--- config.mk ---
export PLATFORM = ihp-sg13g2
export DESIGN_NAME = platform_scroll_ctrl
export DESIGN_NICKNAME = d
export VERILOG_FILES = /design/src/rtl/game_pkg.sv /design/src/rtl/lfsr10.sv /design/src/rtl/platform_scroll_ctrl.sv
export SDC_FILE = /design/constraint.sdc
export NUM_CORES = 1
export LEC_CHECK = 0
export BUFFER_PORTS_ARGS = -buffer_cell sg13g2_buf_4
export CORE_MARGIN = 20
export CORE_UTILIZATION = 55
export DETAILED_ROUTE_END_ITERATION = 16
export HOLD_SLACK_MARGIN = 0.03
export PLACE_DENSITY = 0.85
export SYNTH_ARGS = -nofsm -noshare
export SYNTH_HDL_FRONTEND = slang
export SYNTH_SLANG_ARGS = --single-unit
--- constraint.sdc ---
create_clock -name i_clk -period 2.3 [get_ports i_clk]
set_clock_uncertainty 0.1 [all_clocks]
set_input_delay 0.115 -clock i_clk [delete_from_list [all_inputs] [get_ports i_clk]]
set_output_delay 0.115 -clock i_clk [all_outputs]
set_load 0.01 [all_outputs]
--- src/rtl/game_pkg.sv ---
// Shared game definitions: screen geometry, game FSM state encodings and coordinate type.
// Also holds the platform x generator used by the scroll controller.
package game_pkg;
    localparam int         SCREEN_H  = 480;
    localparam int         X_MAX     = 600;
    localparam logic [9:0] LFSR_SEED = 10'h2A5;

    typedef logic [9:0] coord_t;

    typedef enum logic [2:0] {
        GS_MENU    = 3'b000,
        GS_GAME    = 3'b001,
        GS_PAUSE   = 3'b010,
        GS_REFRESH = 3'b011
    } game_state_t;

    typedef enum logic [1:0] {
        S_IDLE,
        S_INIT,
        S_SWEEP
    } scroll_state_t;

    // Single conditional subtract is enough because the LFSR range is below 2*xmax.
    function automatic coord_t xgen(input coord_t v, input coord_t xmax);
        return (v >= xmax) ? v - xmax : v;
    endfunction
endpackage

--- src/rtl/lfsr10.sv ---
// 10-bit Fibonacci LFSR (taps 10,7), advancing only when i_adv is high.
module lfsr10 #(
    parameter logic [9:0] SEED = 10'h2A5
) (
    input  logic       i_clk,
    input  logic       i_rst,
    input  logic       i_adv,
    output logic [9:0] o_q
);
    logic [9:0] r_q;

    always_ff @(posedge i_clk) begin
        if (i_rst)
            r_q <= SEED;
        else if (i_adv)
            r_q <= {r_q[8:0], r_q[9] ^ r_q[6]};
    end

    assign o_q = r_q;
endmodule

--- src/rtl/platform_scroll_ctrl.sv ---
// Platform register-file sequencer: seeds platforms on game start and scrolls them
// down one STEP per qualifying frame, respawning platforms that fall off the bottom.
module platform_scroll_ctrl #(
    parameter int NUM_PLAT    = 8,
    parameter int Y_W         = 10,
    parameter int SCREEN_H    = game_pkg::SCREEN_H,
    parameter int X_MAX       = game_pkg::X_MAX,
    parameter int SCROLL_LINE = 160,
    parameter int STEP        = 4,
    localparam int IW         = $clog2(NUM_PLAT)
) (
    input  logic           i_clk,
    input  logic           i_rst,
    input  logic           i_frame_tick,
    input  logic [2:0]     i_outstate,
    input  logic           i_loadplat,
    input  logic [Y_W-1:0] i_doodle_y,
    output logic [IW-1:0]  o_plat_idx,
    input  logic [Y_W-1:0] i_plat_rd_x,
    input  logic [Y_W-1:0] i_plat_rd_y,
    output logic           o_plat_we,
    output logic [Y_W-1:0] o_plat_wr_x,
    output logic [Y_W-1:0] o_plat_wr_y,
    output logic           o_refresh_en,
    output logic           o_doodle_shift,
    output logic [15:0]    o_scroll_total,
    output logic           o_busy
);
    import game_pkg::*;

    localparam int ROW_GAP = SCREEN_H / NUM_PLAT;

    scroll_state_t  r_state, w_next;
    logic [IW-1:0]  r_idx;
    logic [15:0]    r_total;
    logic           r_shift;
    logic [9:0]     w_lfsr;
    logic           w_lfsr_adv;
    logic [Y_W-1:0] w_xgen;
    logic [Y_W:0]   w_ny;
    logic           w_respawn;
    logic           w_last;
    logic           w_start_sweep;
    logic [16:0]    w_sum;

    lfsr10 #(.SEED(LFSR_SEED)) u_lfsr (
        .i_clk (i_clk),
        .i_rst (i_rst),
        .i_adv (w_lfsr_adv),
        .o_q   (w_lfsr)
    );

    assign w_xgen        = Y_W'(xgen(w_lfsr, coord_t'(X_MAX)));
    assign w_last        = (r_idx == IW'(NUM_PLAT - 1));
    assign w_start_sweep = i_frame_tick && (i_outstate == GS_GAME) &&
                           (i_doodle_y < Y_W'(SCROLL_LINE));
    assign w_sum         = {1'b0, r_total} + 17'(STEP);

    always_comb begin
        w_next      = r_state;
        o_plat_we   = 1'b0;
        o_plat_wr_x = '0;
        o_plat_wr_y = '0;
        w_lfsr_adv  = 1'b0;
        w_ny        = {1'b0, i_plat_rd_y} + (Y_W+1)'(STEP);
        w_respawn   = (w_ny >= (Y_W+1)'(SCREEN_H));
        case (r_state)
            S_IDLE: begin
                if (i_loadplat)
                    w_next = S_INIT;
                else if (w_start_sweep)
                    w_next = S_SWEEP;
            end
            S_INIT: begin
                o_plat_we   = 1'b1;
                o_plat_wr_x = w_xgen;
                o_plat_wr_y = Y_W'(int'(r_idx) * ROW_GAP);
                w_lfsr_adv  = 1'b1;
                if (w_last)
                    w_next = S_IDLE;
            end
            S_SWEEP: begin
                o_plat_we = 1'b1;
                if (w_respawn) begin
                    o_plat_wr_x = w_xgen;
                    o_plat_wr_y = Y_W'(w_ny - (Y_W+1)'(SCREEN_H));
                    w_lfsr_adv  = 1'b1;
                end else begin
                    o_plat_wr_x = i_plat_rd_x;
                    o_plat_wr_y = w_ny[Y_W-1:0];
                end
                if (w_last)
                    w_next = S_IDLE;
            end
            default: w_next = S_IDLE;
        endcase
    end

    always_ff @(posedge i_clk) begin
        if (i_rst)
            r_state <= S_IDLE;
        else
            r_state <= w_next;
    end

    // Index is parked at 0 in IDLE so every sequence starts from platform 0.
    always_ff @(posedge i_clk) begin
        if (i_rst) begin
            r_idx   <= '0;
            r_total <= '0;
            r_shift <= 1'b0;
        end else begin
            r_shift <= (r_state == S_IDLE) && !i_loadplat && w_start_sweep;
            if (r_state == S_IDLE) begin
                r_idx <= '0;
                if (i_loadplat)
                    r_total <= '0;
                else if (w_start_sweep)
                    r_total <= w_sum[16] ? 16'hFFFF : w_sum[15:0];
            end else begin
                r_idx <= w_last ? '0 : r_idx + IW'(1);
            end
        end
    end

    assign o_plat_idx     = r_idx;
    assign o_refresh_en   = (r_state == S_SWEEP);
    assign o_busy         = (r_state != S_IDLE);
    assign o_doodle_shift = r_shift;
    assign o_scroll_total = r_total;
endmodule

==> metrics.cfg, run 1 <==
[power]
leakage_nw=119
ir_drop_uv=1610
p_per_area_nw_per_um2=222

[worst_setup_path]
cp.required_ns=2.09
r2r_start=r_state[1]
reg2reg_depth=8
crit_path_start_kind=flop
r2r_slack_ns=0.59
worstSetupPathType=reg2out
end_kind=primary output
r2r-end=u_lfsr.o_q[4]
arrival_ns=1.59
crit_fanout=8

[detailed_routing]
vias=2297
ant_nets=0
drt-vias-per-instance=5.53
routed_wl_um=8700
drc=0
wl_per_cell_um=21.0
drt_iter0_drc=118
drtPass1Iterations=4

[floorplanning]
dieArea_sq_um=15600
core_sq_um=6710
taps=0
start_util_pct=59.0
fp-row-count=21
io_pins=80
die_h_um=125
die_x_um=125

[synth]
synth_most_common_cell=o21ai_1
synth_flop_cell=dfrbpq_1
yosysWarningCount=1
ys_ff_latch=31
yosys.cell_types.count=30
synth_area_leaders=dfrbpq_1 38%, o21ai_1 12%, a21oi_1 7.8%
avgSynthCellArea_sq_um=13.1
synth_commonest_cells=51 x o21ai_1, 36 x nand2_1, 34 x a21oi_1, 31 x dfrbpq_1, 28 x inv_1
ys_seq_area_share_pct=38.4
synth_area_sq_um=3960
synth_top_area_cell=dfrbpq_1
syn_inst=301
synth_top_area_share_pct=38.4

[cells_and_area]
drive_gt1_share_pct=21.2
fillCellCount=307
multi_input_area_sq_um=2140
fin_nets=453
n_antenna_cell=0
fin_cells=415
design_area_sq_um=5360
syn_to_final_growth_pct=35.5
seq_area_sq_um=1520

[hold_path]
whs_endpoint=r_state[0]
hold_class=in2reg
min_from=i_loadplat
min_path_cells=5

[global_route]
grt_overflow=0
antenna_found_initial=0
grt_pass1_wl_um=13800
grt.total_usage_pct=7.65
grt_max_degree=9
first_global_vias=2291

[sta]
max_freq_mhz=554
grt_setup_unrepaired=false
drv_fanout=0
hold_violations=0
tightestPinTransition_ns=0.466
slew_headroom_pct=81.4
fin_crit_sh_pct=78.5
setup_viol=0
finalMaxSlewViolations=0
min_period_ns=1.81
tns_ns=0

[clock_tree]
clkLatencyLatePin_ns=0.21
cts_buffers=9
postCtsSetupRepairBufs=0
postCtsHoldBufs=1
clkTransAtPathRegs_ns=0.04
cts_tree=done
ctsRootBufferMaster=buf_4
cts-htree-levels=3
cts_buffer_depth=2
post_cts_resized=0
cts_sinks=31

[placement]
port_buffers=74
placed_cells=404
routabilityCongestion=0.546
post_dp_cell_area_sq_um=5210
hpwl_um=7160

[job]
maxCapViolations=0

[status]
status=finished clean

-- power by group --
part | internal, mW | total [mW] | switching [mW]
Clock | 0.144 | 0.269 | 0.125
Sequential | 0.742 | 0.754 | 0.0124
Combinational | 0.0810 | 0.164 | 0.0824
-- worst max-delay path by stage --
stage / start / end / slack [ns]
final: r_state[1] / o_plat_wr_x[8] / 0.49
after global routing: r_state[1] / o_plat_wr_x[8] / 0.32
after CTS: r_state[1] / o_plat_wr_x[8] / 0.49
after detailed placement: r_state[1] / u_lfsr.o_q[8] / 0.60
after global placement: r_state[1] / u_lfsr.o_q[1] / 0.63
after floorplan: r_state[0] / o_scroll_total[15] / 0.94
-- worst max-delay path, stage by stage, from the launching register on --
cell	delay [ns]
dfrbpq_1	0.24
nand2b_1	0.08
buf_1	0.17
nor2_1	0.08
a221oi_1	0.41
buf_2	0.23
o21ai_1	0.09
buf_4	0.09
-- through the flow --
stage	hold WS, ns	util, %	total power, mW	setup WS [ns]
6_report	0.0562	79.9	1.19	0.494
5_1_grt	0.0426	79.9	1.23	0.316
4_1_cts	0.0490	79.9	1.19	0.488
3_5_place_dp	0.171	77.6	0.923	0.601
3_3_place_gp	0.170	77.6	0.919	0.635
2_1_floorplan	0.171	-	0.850	0.939
-- cell type report --
| class | instances | area share (%) |
|---|---|---|
| Clock buffer | 9 | 2.44 |
| Clock inverter | 1 | 0.102 |
| Inverter | 29 | 2.98 |
| Multi-Input combinational cell | 227 | 39.9 |
| Sequential cell | 31 | 28.3 |
| Tie cell | 31 | 4.20 |
| Timing Repair Buffer | 87 | 22.0 |
-- cells by family after synthesis --
kind of cell              after synthesis  share of synthesized area [%]
AOI/OAI and AO/OA                      96                           22.9
DFF                                    31                           38.4
buffers and inverters                  42                           7.34
other                                   1                          0.183
muxes                                   2                          0.917
and+or+nand+nor                       122                           27.7
xor gates and xnor gates                7                           2.57
-- sequential cells by signal, indices dropped and copies added (netlist names) --
name            cells
r_state             2
o_doodle_shift      1
u_lfsr.o_q         10
o_plat_idx          3
o_scroll_total     15
-- layer usage --
layer,global-route usage (%),up-vias,wire length (um)
Metal5,0,-,0
Metal4,0,0,246
Metal3,11.3,49,3620
Metal2,20.5,987,4840
Metal1,-,1261,-
-- layout by cell type, fill, tap and decap left out, drive strengths merged --
cell,instances
buf,95
xnor2,3
a21o,6
nor2,16
dfrbpq,31
or3,1
and3,5
dlygate4sd3,1
inv,30
nand2b,4
xor2,4
tiehi,31
o21ai,51
nor2b,7
nor3,13
nand3b,4
a21oi,34
a221oi,1
or2,6
and2,8
a22oi,4
nand2,36
mux2,2
nor4,3
nand4,7
nand3,12
(Power assumes the default switching activity.)
==> run 2: changes to the inputs <==
--- a/config.mk
+++ b/config.mk
@@ -7,10 +7,10 @@
 export LEC_CHECK = 0
 export BUFFER_PORTS_ARGS = -buffer_cell sg13g2_buf_4
 export CORE_MARGIN = 20
-export CORE_UTILIZATION = 55
+export CORE_UTILIZATION = 48
 export DETAILED_ROUTE_END_ITERATION = 16
 export HOLD_SLACK_MARGIN = 0.03
-export PLACE_DENSITY = 0.85
+export PLACE_DENSITY = 0.79
 export SYNTH_ARGS = -nofsm -noshare
 export SYNTH_HDL_FRONTEND = slang
 export SYNTH_SLANG_ARGS = --single-unit
==> constraint.sdc (replaced) <==
create_clock -name i_clk -period 1.55 [get_ports i_clk]
set_clock_uncertainty 0.1 [all_clocks]
set_input_delay 0.0775 -clock i_clk [delete_from_list [all_inputs] [get_ports i_clk]]
set_output_delay 0.0775 -clock i_clk [all_outputs]
set_load 0.01 [all_outputs]
==> metrics.cfg, run 2 (synthesis results as in run 1) <==
[detailed_routing]
drt-metal2-wl_um=5190  ; +7.3%
wl_per_cell_um=20.6  ; -1.8%
routed-wl-metal4_um=132  ; -46%
vias=2340  ; +1.9%
drc=0  ; unchanged
ant_nets=0  ; unchanged
drt-vias-per-instance=5.37  ; -3.0%
drtPass1Iterations=4  ; unchanged
routed_wl_um=8970  ; +3.1%
drt_iter0_drc=158  ; +34%
metal3_length_um=3650  ; +1.0%

[placement]
routabilityCongestion=0.564  ; +3.3%
hpwl_um=7150  ; -0.12%
port_buffers=74  ; unchanged
post_dp_cell_area_sq_um=5250  ; +0.84%

[hold_path]
hold_class=in2reg

[worst_setup_path]
end_kind=primary output
arrival_ns=1.26  ; -0.33 ns
crit_path_start_kind=flop
worstSetupPathType=reg2out
cp.required_ns=1.37  ; -0.72 ns
crit_fanout=7  ; -1

[floorplanning]
die_x_um=131  ; +4.8%
taps=0  ; unchanged
die_h_um=131  ; +4.8%
io_pins=80  ; unchanged
start_util_pct=50.4  ; -8.6 points
fp-row-count=23  ; +9.5%
core_sq_um=7850  ; +17%
dieArea_sq_um=17100  ; +9.8%

[global_route]
first_global_vias=2305  ; +0.61%
antenna_found_initial=0  ; unchanged
grt_max_degree=9  ; unchanged
grt.total_usage_pct=7.11  ; -0.54 points
grt_pass1_wl_um=14100  ; +2.3%
grt_overflow=0  ; unchanged

[cells_and_area]
finish.utilization_pct=70.9  ; -9.0 points
drive_gt1_share_pct=21.8  ; +0.58 points
n_antenna_cell=0  ; unchanged
largest_register_ffs=15  ; unchanged
fillCellCount=407  ; +33%
final_common_cell=buf_4
syn_to_final_growth_pct=40.6
layout_common_cells=83 x buf_4, 51 x o21ai_1, 36 x nand2_1, 34 x a21oi_1, 31 x tiehi
fin_nets=474  ; +4.6%
design_area_sq_um=5560  ; +3.8%

[sta]
drv_fanout=0  ; unchanged
slew_headroom_pct=86.6  ; +5.2 points
finalMaxSlewViolations=0  ; unchanged
min_period_ns=1.43
setup_viol=0  ; unchanged
tightestPinTransition_ns=0.335  ; -0.131 ns
hold_violations=0  ; unchanged
max_freq_mhz=697
tns_ns=0  ; unchanged
fin_crit_sh_pct=92.5

[clock_tree]
cts_buffer_depth=2  ; unchanged
cts_tree=done
clkTransAtPathRegs_ns=0.04  ; about the same
cts-htree-levels=3  ; unchanged
cts_sinks=31  ; unchanged
ctsRootBufferMaster=buf_4
clkLatencyLatePin_ns=0.22  ; about the same
cts_buffers=9  ; unchanged

[power]
p_per_area_nw_per_um2=321  ; +45%
leakage_nw=178  ; +50%
ir_drop_uv=3430  ; +110%

[status]
status=finished clean

[job]
maxCapViolations=0  ; unchanged

[run 2: cell count changes in the layout (fill, tap and decap cells not counted)]
cell | previous run | this run
buf_2 | 1 | 2
nor2b_1 | 7 | 6
dfrbpq_2 | 0 | 2
nand2b_2 | 0 | 1
buf_1 | 11 | 28
inv_2 | 1 | 2
inv_1 | 29 | 28
nor2b_2 | 0 | 1
buf_8 | 0 | 1
dlygate4sd3_1 | 1 | 3
nand2b_1 | 4 | 3
dfrbpq_1 | 31 | 29
[run 2: path summary, 6_finish.rpt]
kind                                     from                end  slack, ns  depth (start not counted)
worst max register to register     r_state[1]  o_scroll_total[6]       0.13                          7
worst max-delay path               r_state[0]     o_plat_wr_x[9]       0.12                          8
worst min register to register  u_lfsr.o_q[1]      u_lfsr.o_q[1]       0.20                          2
worst min-delay path            i_outstate[2]         r_state[1]       0.14                          5
[run 2: critical path: stages (launching register included)]
cell and delay [ns]:
dfrbpq_2 0.22, buf_1 0.11, nor2b_2 0.13, a221oi_1 0.05, buf_2 0.13, buf_1 0.10
nor3_1 0.11, a21o_1 0.10, buf_4 0.09
[run 2: layer usage]
layer	up-vias	share of wire (%)	global-route usage [%]
Metal5	-	0	0
Metal4	0	1.5	0
Metal3	26	41	10.4
Metal2	1013	58	19.3
Metal1	1301	-	-
[run 2: layout make-up]
cell class	count	area, sq um	area share [%]
Tie cell	31	225	4.05
Multi-Input combinational cell	227	2150	38.6
Sequential cell	31	1520	27.4
Timing Repair Buffer	108	1370	24.6
Clock buffer	9	131	2.35
Clock inverter	1	5.44	0.0979
Inverter	29	161	2.90
[run 2: stage by stage]
step	hold WS, ns	setup slack, ns	instances	total power, mW
after floorplan	0.126	0.189	331	1.26
after global placement	0.145	0.162	410	1.37
after detailed placement	0.146	0.100	410	1.37
after CTS	0.134	0.00514	429	1.78
after global routing	0.151	-0.00459	436	1.85
final	0.140	0.116	436	1.78
[run 2: where the power goes]
part           internal [mW]  total (mW)  switching, mW
clock                  0.214       0.398          0.184
sequential              1.10        1.12         0.0206
combinational          0.136       0.263          0.128
[run 2: repair_timing]
item / 4_1_cts / 5_1_grt
setup buffers: 6 / 7
pin swaps: 2 / 2
endpoints found under the hold margin: 6 / 0
hold buffers: 3 / 0
endpoints found under the setup margin: 7 / 10
resized for setup: 4 / 4
==> run 3: changes to the inputs <==
--- a/config.mk
+++ b/config.mk
@@ -7,10 +7,10 @@
 export LEC_CHECK = 0
 export BUFFER_PORTS_ARGS = -buffer_cell sg13g2_buf_4
 export CORE_MARGIN = 20
-export CORE_UTILIZATION = 48
+export CORE_UTILIZATION = 55
 export DETAILED_ROUTE_END_ITERATION = 16
 export HOLD_SLACK_MARGIN = 0.03
-export PLACE_DENSITY = 0.79
+export PLACE_DENSITY = 0.85
 export SYNTH_ARGS = -nofsm -noshare
 export SYNTH_HDL_FRONTEND = slang
 export SYNTH_SLANG_ARGS = --single-unit
==> constraint.sdc (replaced) <==
create_clock -name i_clk -period 1.7 [get_ports i_clk]
set_clock_uncertainty 0.1 [all_clocks]
set_input_delay 0.085 -clock i_clk [delete_from_list [all_inputs] [get_ports i_clk]]
set_output_delay 0.085 -clock i_clk [all_outputs]
set_load 0.01 [all_outputs]
==> metrics.cfg, run 3 (synthesis results as in run 1) <==
[sta]
finalMaxSlewViolations=0  ; unchanged
drv_fanout=0  ; unchanged
setup_ws_ns=0.132  ; +0.0154 ns
grt_setup_unrepaired=false
fin_crit_sh_pct=92.3
tightestPinTransition_ns=0.347  ; +0.0117 ns
slew_headroom_pct=86.2  ; -0.47 points
tns_ns=0  ; unchanged
max_freq_mhz=638
hold_violations=0  ; unchanged
setup_viol=0  ; unchanged
min_period_ns=1.57

[detailed_routing]
drt_iter0_drc=116  ; -27%
drt-vias-per-instance=5.46  ; +1.7%
vias=2304  ; -1.5%
ant_nets=0  ; unchanged
wl_per_cell_um=20.9  ; +1.7%
routed_wl_um=8830  ; -1.6%
drc=0  ; unchanged
drtPass1Iterations=4  ; unchanged

[hold_path]
hold_class=in2reg

[floorplanning]
io_pins=80  ; unchanged
die_x_um=125  ; -4.6%
die_h_um=125  ; -4.6%
core_sq_um=6710  ; -15%
taps=0  ; unchanged
fp-row-count=21  ; -8.7%
dieArea_sq_um=15600  ; -8.9%
start_util_pct=59.0  ; +8.6 points

[worst_setup_path]
end_kind=primary output
timing.critical_path.buf_inv=4  ; unchanged
max_stage_delay_ns=0.24  ; +0.02 ns
crit_family=buffers and inverters
arrival_ns=1.38  ; +0.12 ns
crit_slowest_cell=dfrbpq_1
worstSetupPathType=reg2out
crit_path_start_kind=flop
cp.required_ns=1.51  ; +0.14 ns
crit_fanout=8  ; +1
cp_cell_sequence=nand2b_1 > inv_2 > a221oi_1 > buf_1 > buf_2 > o21ai_1 > buf_4

[cells_and_area]
n_antenna_cell=0  ; unchanged
design_area_sq_um=5420  ; -2.5%
final_common_cell=buf_4
largest_register_ffs=15  ; unchanged
syn_to_final_growth_pct=37.1
fin_cells=422  ; -3.2%
drive_gt1_share_pct=21.3  ; -0.46 points
fin_nets=460  ; -3.0%
layout_common_cells=83 x buf_4, 51 x o21ai_1, 36 x nand2_1, 34 x a21oi_1

[clock_tree]
clkTransAtPathRegs_ns=0.04  ; about the same
cts-htree-levels=3  ; unchanged
cts_tree=done
clkLatencyLatePin_ns=0.21  ; about the same
cts_buffers=9  ; unchanged
cts_sinks=31  ; unchanged
cts_buffer_depth=2  ; unchanged
ctsRootBufferMaster=buf_4

[power]
leakage_nw=115  ; -35%
ir_drop_uv=2310  ; -33%
p_per_area_nw_per_um2=297  ; -7.4%

[job]
maxCapViolations=0  ; unchanged

[global_route]
first_global_vias=2396  ; +3.9%
grt_pass1_wl_um=14300  ; +1.8%
grt.total_usage_pct=7.95  ; +0.83 points
grt_max_degree=9  ; unchanged
grt_overflow=0  ; unchanged
antenna_found_initial=0  ; unchanged

[placement]
pre_cts_slack_ns=0.214  ; +0.114 ns
port_buffers=74  ; unchanged
post_dp_cell_area_sq_um=5230  ; -0.31%
routabilityCongestion=0.552  ; -2.2%
placed_cells=408  ; -0.49%
hpwl_um=7250  ; +1.4%

[status]
status=finished clean

==> run 3: cell types whose count changed in the layout (fill, tap and decap cells not counted) <==
cell / before / now
dfrbpq_1: 29 / 31
buf_1: 28 / 16
nor2b_1: 6 / 7
dlygate4sd3_1: 3 / 2
nand2b_1: 3 / 4
dfrbpq_2: 2 / 0
nand2b_2: 1 / 0
nor2b_2: 1 / 0
buf_8: 1 / 0
==> run 3: final cells by class <==
cell class / instances / area, sq um
flip-flops and latches: 31 / 1520
clock buffers: 9 / 131
clock inverters: 1 / 5.44
multi-input cells: 227 / 2140
repair buffers: 94 / 1240
inverters: 29 / 161
tie cells: 31 / 225
fillers: 312 / 1280
==> run 3: tightest hold or removal path: cells and delay by family <==
| kind | cells | cell delay (ns) |
|---|---|---|
| AO/OA/AOI/OAI | 2 | 0.19 |
| buffers and inverters | 1 | 0.08 |
==> run 3: worst paths after layout <==
path / start / to / slack (ns) / cells past startpoint
max: r_state[1] / o_plat_wr_x[8] / 0.13 / 7
min reg2reg: u_lfsr.o_q[1] / u_lfsr.o_q[1] / 0.20 / 2
max reg2reg: r_state[0] / o_scroll_total[7] / 0.19 / 8
min: i_plat_rd_y[9] / u_lfsr.o_q[5] / 0.11 / 3
==> run 3: power by group <==
group	switching, mW	total (mW)	internal [mW]
Combinational	0.112	0.225	0.113
Sequential	0.0183	1.02	1.00
Clock	0.168	0.363	0.195
==> run 3: what timing repair did <==
action,CTS,global route
pin swaps,1,0
setup buffers,2,0
hold endpoints to repair,6,0
setup endpoints to repair,1,7
hold buffers,2,0
resized for setup,0,2
==> run 3: stage by stage <==
step           power, mW  hold slack [ns]  utilization, %
2_1_floorplan       1.15            0.141               -
3_3_place_gp        1.25            0.148            78.0
3_5_place_dp        1.25            0.152            78.0
4_1_cts             1.62            0.100            80.8
5_1_grt             1.68            0.113            80.8
6_report            1.61            0.106            80.8
==> run 3: metal layers <==
metal   GRT usage, %  share of wire (%)  vias to the layer above  routed length [um]
Metal5             0                  0                        -                   0
Metal4             0               0.92                        0                  81
Metal3          12.4                 42                       23                3710
Metal2          20.3                 57                     1009                5040
Metal1             -                  -                     1272                   -
